### config.mk
export PLATFORM = ihp-sg13g2
export DESIGN_NAME = vga_pixel_fetch_flat
export DESIGN_NICKNAME = d
export VERILOG_FILES = /design/src/rtl/vga_pixel_fetch_if.sv /design/src/rtl/vga_pixel_fetch.sv /design/src/flat_wrapper.sv
export SDC_FILE = /design/constraint.sdc
export NUM_CORES = 1
export LEC_CHECK = 0
export BUFFER_PORTS_ARGS = -buffer_cell sg13g2_buf_2
export CORE_AREA = 18 18 83 149
export DETAILED_ROUTE_END_ITERATION = 10
export DIE_AREA = 0 0 101 167
export GPL_ROUTABILITY_DRIVEN = 0
export PLACE_DENSITY = 0.85
export SETUP_SLACK_MARGIN = 0.2
export SLEW_MARGIN = 20
export SYNTH_ARGS = -nofsm -noshare
export SYNTH_HDL_FRONTEND = slang
export SYNTH_SLANG_ARGS = --single-unit
### constraint.sdc
create_clock -name clk0 -period 2.5 [get_ports clk0]
set_input_delay 0.25 -clock clk0 [delete_from_list [all_inputs] [get_ports clk0]]
set_output_delay 0.25 -clock clk0 [all_outputs]
set_load 0.05 [all_outputs]
### src/rtl/vga_pixel_fetch_if.sv
// Framebuffer read port between vga_pixel_fetch (master) and the
// framebuffer RAM (slave). The RAM samples fb_addr/fb_rd_en on pixel
// enables and returns the RGB332 word RD_LAT enables later.
interface vga_pixel_fetch_if #(
   parameter int ADDR_W = 16
);
   logic              fb_rd_en;
   logic [ADDR_W-1:0] fb_addr;
   logic [7:0]        fb_rdata;

   modport master (
      output fb_rd_en,
      output fb_addr,
      input  fb_rdata
   );

   modport slave (
      input  fb_rd_en,
      input  fb_addr,
      output fb_rdata
   );
endinterface

### src/rtl/vga_pixel_fetch.sv
// Pixel stage behind vga_sync: issues framebuffer reads for a
// double-buffered RGB332 framebuffer, expands returned pixels to 8:8:8,
// delays syncs/blank to line up with the pixel data, and owns the
// front/back buffer swap handshake with the GPU.
module vga_pixel_fetch #(
   parameter int         FB_W       = 160,
   parameter int         FB_H       = 120,
   parameter int         ADDR_W     = 16,
   parameter int         RD_LAT     = 1,
   parameter logic [7:0] BORDER_RGB = 8'h00
) (
   input  logic                     clk0,
   input  logic                     rst_n,
   input  logic                     clk_div2,
   input  logic [9:0]               pos_x,
   input  logic [9:0]               pos_y,
   input  logic                     blank_n_in,
   input  logic                     h_sync_in,
   input  logic                     v_sync_in,
   vga_pixel_fetch_if.master        fb,
   input  logic                     swap_req,
   output logic                     swap_ack,
   output logic                     front_sel,
   output logic [7:0]               vga_r,
   output logic [7:0]               vga_g,
   output logic [7:0]               vga_b,
   output logic                     vga_hs,
   output logic                     vga_vs,
   output logic                     vga_blank_n
);

   // Sideband delay depth: one stage for the address register plus RD_LAT
   // for the RAM, so the output register sees the pixel's own sideband.
   localparam int          DL          = RD_LAT + 1;
   localparam logic [9:0]  FB_W_L      = 10'(FB_W);
   localparam logic [9:0]  FB_H_L      = 10'(FB_H);
   localparam logic [19:0] FRAME_WORDS = 20'(FB_W * FB_H);

   typedef enum logic {
      S_IDLE    = 1'b0,
      S_PENDING = 1'b1
   } swap_state_t;

   // Row offset: constant multiply unrolled into shifted adds of the set
   // bits of FB_W (160 = 128 + 32), so no multiplier is inferred.
   function automatic logic [19:0] mul_fb_w(input logic [9:0] v);
      logic [19:0] acc;
      acc = 20'd0;
      for (int i = 0; i < 10; i++) begin
         if (FB_W_L[i]) begin
            acc = acc + ({10'd0, v} << i);
         end else begin
            acc = acc;
         end
      end
      return acc;
   endfunction

   // 3-bit channel to 8 bits by bit replication (full scale maps to 8'hFF).
   function automatic logic [7:0] exp3(input logic [2:0] c);
      return {c, c, c[2:1]};
   endfunction

   // 2-bit channel to 8 bits by bit replication.
   function automatic logic [7:0] exp2(input logic [1:0] c);
      return {c, c, c, c};
   endfunction

   logic              fb_rd_en_q;
   logic [ADDR_W-1:0] fb_addr_q, fb_addr_d;
   logic              in_range_s;
   logic [19:0]       addr_full_s;

   logic [DL-1:0]     hs_dly_q, vs_dly_q, bl_dly_q, rng_dly_q;

   logic [7:0]        pix_s;
   logic [7:0]        vga_r_q, vga_g_q, vga_b_q;
   logic [7:0]        vga_r_d, vga_g_d, vga_b_d;
   logic              vga_hs_q, vga_vs_q, vga_blank_n_q;

   swap_state_t       swap_state_q;
   logic              front_sel_q;
   logic              swap_ack_q;
   logic              vsync_start_s;

   // Stage-0 address generation and range test for the incoming position.
   always_comb begin
      in_range_s  = blank_n_in & (pos_x < FB_W_L) & (pos_y < FB_H_L);
      addr_full_s = (front_sel_q ? FRAME_WORDS : 20'd0)
                    + mul_fb_w(pos_y) + {10'd0, pos_x};
      if (in_range_s) begin
         fb_addr_d = ADDR_W'(addr_full_s);
      end else begin
         fb_addr_d = fb_addr_q;
      end
   end

   // Stage-0 read request register, advancing on pixel enables only.
   always_ff @(posedge clk0 or negedge rst_n) begin
      if (!rst_n) begin
         fb_rd_en_q <= 1'b0;
         fb_addr_q  <= '0;
      end else if (clk_div2) begin
         fb_rd_en_q <= in_range_s;
         fb_addr_q  <= fb_addr_d;
      end else begin
         fb_rd_en_q <= fb_rd_en_q;
         fb_addr_q  <= fb_addr_q;
      end
   end

   // Sideband delay line matching the framebuffer read path.
   always_ff @(posedge clk0 or negedge rst_n) begin
      if (!rst_n) begin
         hs_dly_q  <= '0;
         vs_dly_q  <= '0;
         bl_dly_q  <= '0;
         rng_dly_q <= '0;
      end else if (clk_div2) begin
         hs_dly_q  <= {hs_dly_q[DL-2:0],  h_sync_in};
         vs_dly_q  <= {vs_dly_q[DL-2:0],  v_sync_in};
         bl_dly_q  <= {bl_dly_q[DL-2:0],  blank_n_in};
         rng_dly_q <= {rng_dly_q[DL-2:0], in_range_s};
      end else begin
         hs_dly_q  <= hs_dly_q;
         vs_dly_q  <= vs_dly_q;
         bl_dly_q  <= bl_dly_q;
         rng_dly_q <= rng_dly_q;
      end
   end

   // Pixel source select and RGB332 -> 8:8:8 expansion.
   always_comb begin
      pix_s = 8'h00;
      if (rng_dly_q[DL-1]) begin
         pix_s = fb.fb_rdata;
      end else if (bl_dly_q[DL-1]) begin
         pix_s = BORDER_RGB;
      end else begin
         pix_s = 8'h00;
      end
      vga_r_d = exp3(pix_s[7:5]);
      vga_g_d = exp3(pix_s[4:2]);
      vga_b_d = exp2(pix_s[1:0]);
   end

   // Output register for colour and aligned syncs/blank.
   always_ff @(posedge clk0 or negedge rst_n) begin
      if (!rst_n) begin
         vga_r_q       <= 8'h00;
         vga_g_q       <= 8'h00;
         vga_b_q       <= 8'h00;
         vga_hs_q      <= 1'b0;
         vga_vs_q      <= 1'b0;
         vga_blank_n_q <= 1'b0;
      end else if (clk_div2) begin
         vga_r_q       <= vga_r_d;
         vga_g_q       <= vga_g_d;
         vga_b_q       <= vga_b_d;
         vga_hs_q      <= hs_dly_q[DL-1];
         vga_vs_q      <= vs_dly_q[DL-1];
         vga_blank_n_q <= bl_dly_q[DL-1];
      end else begin
         vga_r_q       <= vga_r_q;
         vga_g_q       <= vga_g_q;
         vga_b_q       <= vga_b_q;
         vga_hs_q      <= vga_hs_q;
         vga_vs_q      <= vga_vs_q;
         vga_blank_n_q <= vga_blank_n_q;
      end
   end

   // Vsync start: vs_dly_q[0] already holds v_sync_in from the previous
   // enable, so a falling edge is that bit high and the live input low.
   always_comb begin
      vsync_start_s = clk_div2 & vs_dly_q[0] & ~v_sync_in;
   end

   // Buffer swap FSM: runs every clk0 cycle; flips front_sel only at a
   // vsync start so a displayed frame never mixes buffers.
   always_ff @(posedge clk0 or negedge rst_n) begin
      if (!rst_n) begin
         swap_state_q <= S_IDLE;
         front_sel_q  <= 1'b0;
         swap_ack_q   <= 1'b0;
      end else begin
         swap_ack_q <= 1'b0;
         case (swap_state_q)
            S_IDLE: begin
               if (swap_req && vsync_start_s) begin
                  front_sel_q  <= ~front_sel_q;
                  swap_ack_q   <= 1'b1;
                  swap_state_q <= S_IDLE;
               end else if (swap_req) begin
                  swap_state_q <= S_PENDING;
               end else begin
                  swap_state_q <= S_IDLE;
               end
            end
            S_PENDING: begin
               // Further requests here are absorbed into the one swap.
               if (vsync_start_s) begin
                  front_sel_q  <= ~front_sel_q;
                  swap_ack_q   <= 1'b1;
                  swap_state_q <= S_IDLE;
               end else begin
                  swap_state_q <= S_PENDING;
               end
            end
            default: begin
               swap_state_q <= S_IDLE;
            end
         endcase
      end
   end

   assign fb.fb_rd_en  = fb_rd_en_q;
   assign fb.fb_addr   = fb_addr_q;
   assign swap_ack     = swap_ack_q;
   assign front_sel    = front_sel_q;
   assign vga_r        = vga_r_q;
   assign vga_g        = vga_g_q;
   assign vga_b        = vga_b_q;
   assign vga_hs       = vga_hs_q;
   assign vga_vs       = vga_vs_q;
   assign vga_blank_n  = vga_blank_n_q;

endmodule

### src/flat_wrapper.sv
// flat-port wrapper written by rule: the top's interface ports become plain ports
module vga_pixel_fetch_flat 
#(
   parameter int         FB_W       = 160,
   parameter int         FB_H       = 120,
   parameter int         ADDR_W     = 16,
   parameter int         RD_LAT     = 1,
   parameter logic [7:0] BORDER_RGB = 8'h00
)
  (clk0, rst_n, clk_div2, pos_x, pos_y, blank_n_in, h_sync_in, v_sync_in, swap_req, swap_ack, front_sel, vga_r, vga_g, vga_b, vga_hs, vga_vs, vga_blank_n, fb_fb_rd_en, fb_fb_addr, fb_fb_rdata);
  vga_pixel_fetch_if #(.ADDR_W(ADDR_W)) fb_i ();
  input  logic clk0;
  input  logic rst_n;
  input  logic clk_div2;
  input  logic [9:0] pos_x;
  input  logic [9:0] pos_y;
  input  logic blank_n_in;
  input  logic h_sync_in;
  input  logic v_sync_in;
  input  logic swap_req;
  output logic swap_ack;
  output logic front_sel;
  output logic [7:0] vga_r;
  output logic [7:0] vga_g;
  output logic [7:0] vga_b;
  output logic vga_hs;
  output logic vga_vs;
  output logic vga_blank_n;
  output wire logic [$bits(fb_i.fb_rd_en)-1:0] fb_fb_rd_en;
  output wire logic [$bits(fb_i.fb_addr)-1:0] fb_fb_addr;
  input wire logic [$bits(fb_i.fb_rdata)-1:0] fb_fb_rdata;
  assign fb_fb_rd_en = fb_i.fb_rd_en;
  assign fb_fb_addr = fb_i.fb_addr;
  assign fb_i.fb_rdata = fb_fb_rdata;
  vga_pixel_fetch #(.FB_W(FB_W), .FB_H(FB_H), .ADDR_W(ADDR_W), .RD_LAT(RD_LAT), .BORDER_RGB(BORDER_RGB)) u_core (.clk0(clk0), .rst_n(rst_n), .clk_div2(clk_div2), .pos_x(pos_x), .pos_y(pos_y), .blank_n_in(blank_n_in), .h_sync_in(h_sync_in), .v_sync_in(v_sync_in), .fb(fb_i), .swap_req(swap_req), .swap_ack(swap_ack), .front_sel(front_sel), .vga_r(vga_r), .vga_g(vga_g), .vga_b(vga_b), .vga_hs(vga_hs), .vga_vs(vga_vs), .vga_blank_n(vga_blank_n));
endmodule
==> results of run 1 <==
flip-flops by register name, summed over array words and instances, names as in the netlist:
register,flops
u_core.vs_dly_q,2
u_core.rng_dly_q,2
u_core.vga_g,3
u_core.swap_state_q,1
u_core.vga_vs,1
u_core.vga_blank_n,1
u_core.vga_r,3
u_core.swap_ack,1
u_core.vga_b,2
u_core.bl_dly_q,2
u_core.front_sel,1
u_core.hs_dly_q,2
u_core.fb.fb_addr,16
u_core.vga_hs,1
power groups by stage:
stage / combinational, mW / clock, mW / sequential [mW]
finish: 0.589 / 0.263 / 0.952
global route: 0.645 / 0.285 / 0.959
CTS: 0.590 / 0.266 / 0.953
detailed placement: 0.590 / 0 / 0.962
global placement: 0.574 / 0 / 0.959
floorplan: 0.357 / 0 / 1.06
synth_stat cells:
cell type  count  share of area
nor3_1        11          0.022
buf_2          1         0.0020
nor4_1         3         0.0071
nand3b_1       2         0.0055
inv_2          1         0.0016
or2_1          5         0.0098
nor2b_1        2         0.0039
buf_1         29          0.046
inv_1         17          0.020
mux2_1        18          0.071
a22oi_1        4         0.0094
a21oi_2        1         0.0031
dfrbpq_1      38           0.40
or3_1          3         0.0083
nand4_1        1         0.0024
a221oi_1       6          0.019
nor4_2         1         0.0047
or4_1          2         0.0063
nor2_1        27          0.042
o21ai_1       38          0.075
nand2b_1       6          0.012
xor2_1         4          0.013
buf_8          3          0.015
and2_1         7          0.014
nand2_1       25          0.039
nand3_1       12          0.024
nor2_2         1         0.0024
a21oi_1       15          0.029
xnor2_1       26          0.082
a21o_1         3         0.0083
layer usage:
layer   track usage  share of wire  routed length (um)  vias up
Metal1            -              -                   -     1233
Metal2       0.2215           0.58                5274     1037
Metal3      0.09677           0.39                3505       61
Metal4     0.002880          0.032                 293        0
Metal5            0              0                   0        -
worst paths after layout:
kind | startpoint | end | slack, ns | depth (start not counted)
worst min register to register | u_core.fb.fb_addr[7] | u_core.fb.fb_addr[7] | 0.29 | 2
worst max register to register | u_core.front_sel | u_core.fb.fb_addr[14] | 0.72 | 9
max in group asynchronous | rst_n | u_core.vga_g[5] | 1.54 | 4
worst min-delay path | v_sync_in | u_core.swap_ack | 0.20 | 2
worst max-delay path | u_core.front_sel | u_core.fb.fb_addr[14] | 0.72 | 9
min in group asynchronous | rst_n | u_core.swap_state_q | 0.26 | 1
metrics by stage:
stage / area, um2 / cells / total power [mW] / util
global route: 5358 / 393 / 1.889 / 0.6482
CTS: 5358 / 393 / 1.810 / 0.6482
floorplan: 4614 / 312 / 1.412 / -
detailed placement: 5216 / 382 / 1.552 / 0.6310
finish: 5358 / 393 / 1.803 / 0.6482
global placement: 5216 / 382 / 1.533 / 0.6310
worst reg2reg max path: cells and delay by family (launching register included):
kind,cells,stage delay (ns)
compound gates,3,0.42
buf+inv,2,0.40
flops,1,0.26
simple gates,3,0.32
xor+xnor,1,0.25
logic make-up after synthesis:
family	after synthesis
DFF	38
AOI/OAI and AO/OA	67
muxes	18
and+or+nand+nor	108
xor gates and xnor gates	30
buffers and inverters	51
area by class of cell:
cell class | instances | area share
sequential | 38 | 0.3474
clock inverter | 2 | 0.002032
multi-input combinational | 223 | 0.4409
inverter | 18 | 0.01863
timing repair buffer | 103 | 0.1666
clock buffer | 9 | 0.02438
==> results.py, run 1 <==
metrics = {
    "setup_path": {
        "arrival_ns": 1.88,
        "path_cells": "buf_1 -> buf_1 -> nor2_1 -> a22oi_1 -> nand4_1 -> xnor2_1 -> o21ai_1 -> a221oi_1 -> nand3_1",
        "timing_worst_setup_path_type": "register to register",
        "end_kind": "register",
        "crit_family": "compound AO/OA/AOI/OAI gates",
        "crit_top_cell": "buf_1",
        "slowest_delay_ns": 0.26,
        "critical_path.max_fanout": 8,
        "crit_slowest_cell": "dfrbpq_1",
        "start_kind": "register",
        "path_buf_inv": 2,
        "cp.required_ns": 2.60,
    },
    "pwr": {
        "p_leak_nw": 210.9,
        "pwr-share-seq": 0.528,
        "ir_worst_vdd_mv": 2.404,
        "power_density_nw_per_um2": 336.5,
        "swShare": 0.2943,
        "p_int_mw": 1.272,
        "power.switching_mw": 0.5307,
        "combPwrFrac": 0.326,
        "power_frac_clock": 0.146,
    },
    "global_routing": {
        "grt_start_max_net_pins": 9,
        "grt_pass1_wl_mm": 14.23,
        "grt.overflow.total": 0,
        "track_usage": 0.07567,
        "grt_pass1_vias": 2230,
        "antenna_found_initial": 0,
    },
    "sta": {
        "setup_tns_ns": 0,
        "finalMaxSlewViolations": 0,
        "timing_hold_violations_final": 0,
        "hold-worst-slack_ns": 0.1955,
        "final.min_clock_period_ns": 1.782,
        "timing.fmax_mhz": 561.3,
        "setup_viol": 0,
        "fanout_violations": 0,
        "worst_pin_slew_ns": 0.4172,
        "worst_slew_margin_rel": 0.8336,
        "fin_skew_ns": 0.004666,
        "min_period_over_period": 0.7126,
        "timing.final.ws_setup_ns": 0.7184,
        "rsz0062_at_grt": "no",
    },
    "route": {
        "firstDrtPassIters": 4,
        "via_per_inst": 5.931,
        "drc": 0,
        "routed_wl_mm": 9.073,
        "wl_per_cell_um": 23.09,
        "final_antenna_net_count": 0,
        "routed-via-count": 2331,
        "first_iter_violations": 139,
    },
    "placement": {
        "io_buffers": 80,
        "place_ws_ns": 0.5516,
        "hpwl_mm": 7.708,
    },
    "clock_tree": {
        "clk_pin_slew_ns": 0.04,
        "cts.sinks": 38,
        "cts_setup_buffers": 0,
        "ctsHtreeMaxLevel": 3,
        "cts_buffer_depth": 2,
        "tritoncts": "done",
        "cts_repair_resize_count": 0,
        "cts_root_buf": "buf_4",
        "ctsHoldBuffers": 0,
        "cts_made_buffers": 9,
        "worstSkewPairLatency_ns": 0.22,
    },
    "final_layout": {
        "areaGrowthSynthToFinish_pct": 16.12,
        "drive_gt1_frac": 0.2366,
        "n_antenna_cell": 0,
        "fin_nets": 428,
        "seqCellArea_um2": 1862,
        "final_common_cell": "buf_2",
        "layout_common_cells": "buf_2, o21ai_1, dfrbpq_1, nor2_1, xnor2_1",
        "nFillCells": 448,
        "multi_input_area_um2": 2362,
    },
    "yosys": {
        "yosys_warnings": 1,
        "ys_ff_latch": 38,
        "synth_xor_area_frac": 0.09438,
        "synth_area_um2": 4614,
        "mappedNetlistNets": 347,
        "synth.avg_cell_area_um2": 14.79,
        "synth.area.mux_share": 0.07078,
        "synth_compound_area_frac": 0.1439,
        "synth_comb_area_leader": "simple AND/OR/NAND/NOR gates",
        "synth-simple-area-share": 0.2029,
        "seq_area_frac_synth": 0.4035,
        "yosysUniqueCellTypes": 30,
        "syn_inst": 312,
    },
    "floorplan": {
        "core_area_um2": 8266,
        "rows": 34,
        "ioPinCount": 81,
        "die_area_um2": 16870,
        "initial_core_util": 0.5582,
        "nWellTaps": 0,
        "die_h_um": 167,
        "die_w_um": 101,
    },
    "job": {
        "maxCapViolCount": 0,
    },
    "outcome": {
        "outcome": "complete, no violations",
    },
    "min_path": {
        "hold_class": "primary input to register",
    },
}
Note: power is estimated with default switching activity, not from simulation.
==> inputs of run 2 (changes only) <==
--- a/config.mk
+++ b/config.mk
@@ -6,11 +6,11 @@
 export NUM_CORES = 1
 export LEC_CHECK = 0
 export BUFFER_PORTS_ARGS = -buffer_cell sg13g2_buf_2
-export CORE_AREA = 18 18 83 149
+export CORE_AREA = 18 18 88 160
 export DETAILED_ROUTE_END_ITERATION = 10
-export DIE_AREA = 0 0 101 167
+export DIE_AREA = 0 0 106 178
 export GPL_ROUTABILITY_DRIVEN = 0
-export PLACE_DENSITY = 0.85
+export PLACE_DENSITY = 0.77
 export SETUP_SLACK_MARGIN = 0.2
 export SLEW_MARGIN = 20
 export SYNTH_ARGS = -nofsm -noshare
==> constraint.sdc (replaced) <==
create_clock -name clk0 -period 1.6 [get_ports clk0]
set_input_delay 0.16 -clock clk0 [delete_from_list [all_inputs] [get_ports clk0]]
set_output_delay 0.16 -clock clk0 [all_outputs]
set_load 0.05 [all_outputs]
==> run 2 against run 1 <==
Critical path depth is 2 higher. Clock power grew to 2.7 times the previous value. Sequential share of layout area is 2.4 points lower. Sequential power is 57% higher. Via count is 7.6% higher. Largest cell class unchanged.
==> results.py, run 2 (synthesis gave the netlist of run 1 again) <==
metrics = {
    "outcome": {
        "outcome": "complete, no violations",
    },
    "sta": {
        "min_period_over_period": 0.9007,
        "fin_skew_ns": 0.003057,
        "fanout_violations": 0,
        "setup_viol": 0,
        "timing.final.ws_setup_ns": 0.1588,
        "timing_hold_violations_final": 0,
        "final.min_clock_period_ns": 1.441,
        "timing.fmax_mhz": 693.9,
        "finalMaxSlewViolations": 0,
        "worst_pin_slew_ns": 0.2921,
        "rsz0062_at_grt": "yes",
        "hold-worst-slack_ns": 0.1610,
        "worst_slew_margin_rel": 0.8835,
    },
    "pwr": {
        "power.switching_mw": 0.9419,
        "combPwrFrac": 0.337,
        "swShare": 0.2854,
        "power_density_nw_per_um2": 573.6,
        "p_int_mw": 2.358,
        "power_frac_clock": 0.212,
        "p_leak_nw": 280.7,
        "ir_worst_vdd_mv": 6.908,
        "pwr-share-seq": 0.452,
    },
    "placement": {
        "place_ws_ns": -0.02819,
        "io_buffers": 80,
        "hpwl_mm": 7.943,
    },
    "setup_path": {
        "end_kind": "register",
        "critical_path.max_fanout": 8,
        "arrival_ns": 1.48,
        "crit_slowest_cell": "nor4_2",
        "cp.required_ns": 1.64,
        "timing_worst_setup_path_type": "primary input to register",
        "path_cells": "buf_2 -> buf_1 -> nor2_1 -> a221oi_1 -> nor4_2 -> or2_1 -> a221oi_1 -> buf_2 -> nor4_2 -> a221oi_1 -> nand3_1",
        "slowest_delay_ns": 0.20,
        "start_kind": "primary input",
        "crit_family": "simple AND/OR/NAND/NOR gates",
        "path_buf_inv": 3,
        "crit_top_cell": "a221oi_1",
    },
    "clock_tree": {
        "cts_made_buffers": 9,
        "ctsHtreeMaxLevel": 3,
        "ctsHoldBuffers": 0,
        "clk_pin_slew_ns": 0.03,
        "cts_buffer_depth": 2,
        "worstSkewPairLatency_ns": 0.17,
        "tritoncts": "done",
        "cts.sinks": 38,
        "cts_root_buf": "buf_8",
    },
    "floorplan": {
        "rows": 37,
        "core_area_um2": 9734,
        "die_h_um": 178,
        "die_area_um2": 18870,
        "nWellTaps": 0,
        "ioPinCount": 81,
        "initial_core_util": 0.4740,
        "die_w_um": 106,
    },
    "final_layout": {
        "n_antenna_cell": 0,
        "fin_nets": 455,
        "areaGrowthSynthToFinish_pct": 24.70,
        "final_core_util": 0.5911,
        "layout_common_cells": "buf_2, buf_1, o21ai_1, dfrbpq_1, nor2_1",
        "drive_gt1_frac": 0.2518,
        "final_common_cell": "buf_2",
        "largest_reg_flops": 16,
    },
    "global_routing": {
        "track_usage": 0.07217,
        "antenna_found_initial": 0,
        "grt.overflow.total": 0,
        "grt_pass1_vias": 2509,
        "grt_start_max_net_pins": 9,
        "grt_pass1_wl_mm": 15.21,
    },
    "route": {
        "final_antenna_net_count": 0,
        "dr_wl_metal4_um": 319,
        "via_per_inst": 5.901,
        "drc": 0,
        "routed_wl_mm": 9.809,
        "routed-via-count": 2508,
        "firstDrtPassIters": 4,
        "wl_metal2_mm": 5.312,
        "wl_per_cell_um": 23.08,
        "first_iter_violations": 124,
        "routed-wl-metal3_mm": 4.145,
    },
    "job": {
        "maxCapViolCount": 0,
    },
    "min_path": {
        "hold_class": "primary input to register",
    },
}
run 2: cell types whose count changed in the layout (fill, tap and decap cells not counted), moves of 2 or more:
cell     before  now
nor4_2        1    3
a21oi_1      15   13
nor3_1       11    9
nor4_1        3    1
nor3_2        0    2
buf_4         9    1
buf_8         0   10
buf_1        23   48
buf_2        80   85
a21oi_2       1    3
run 2: worst paths after layout:
check	startpoint	to	slack, ns	depth (start not counted)
setup / recovery	pos_y[4]	u_core.fb.fb_addr[14]	0.16	11
min in group asynchronous	rst_n	u_core.front_sel	0.25	1
hold / removal	fb_fb_rdata[5]	u_core.vga_r[5]	0.16	3
hold reg to reg	u_core.fb.fb_addr[15]	u_core.fb.fb_addr[15]	0.28	2
max in group asynchronous	rst_n	u_core.vs_dly_q[0]	0.94	3
setup reg to reg	u_core.front_sel	u_core.fb.fb_addr[14]	0.17	10
run 2: layout make-up:
type / count / area (um2)
clock inverter: 2 / 10.89
sequential: 38 / 1863
timing repair buffer: 130 / 1121
multi-input combinational: 223 / 2410
clock buffer: 14 / 248.6
fill: 551 / 3981
inverter: 18 / 99.79
run 2: worst min-delay path: cells and delay by family:
family / cells / cell delay (ns)
buffers and inverters: 1 / 0.06
AND/OR/NAND/NOR: 1 / 0.04
AO/OA/AOI/OAI: 1 / 0.04
run 2: repair_timing:
action | in CTS | in global routing
setup buffers | 6 | 6
setup endpoints to repair | 5 | 6
resized for setup | 5 | 8
pin swaps | 11 | 11
run 2: power groups by stage:
| stage | sequential [mW] | combinational [mW] | clock (mW) |
|---|---|---|---|
| after CTS | 1.49 | 1.03 | 0.710 |
| after global placement | 1.50 | 0.939 | 0 |
| after global routing | 1.50 | 1.20 | 0.753 |
| after floorplan | 1.65 | 0.557 | 0 |
| final | 1.49 | 1.11 | 0.699 |
| after detailed placement | 1.51 | 0.964 | 0 |
run 2: metal layers:
layer   GRT usage  share of wire
Metal5          0         0.0033
Metal4   0.003303          0.033
Metal2     0.1880           0.54
Metal3     0.1066           0.42
run 2: through the flow:
| step | instances | power, mW | setup TNS [ns] | cell area, um2 |
|---|---|---|---|---|
| final | 425 | 3.300 | 0 | 5753 |
| after global routing | 425 | 3.451 | 0 | 5753 |
| after CTS | 419 | 3.230 | 0 | 5654 |
| after detailed placement | 397 | 2.473 | -0.02819 | 5331 |
| after global placement | 397 | 2.443 | 0 | 5331 |
| after floorplan | 312 | 2.209 | 0 | 4616 |
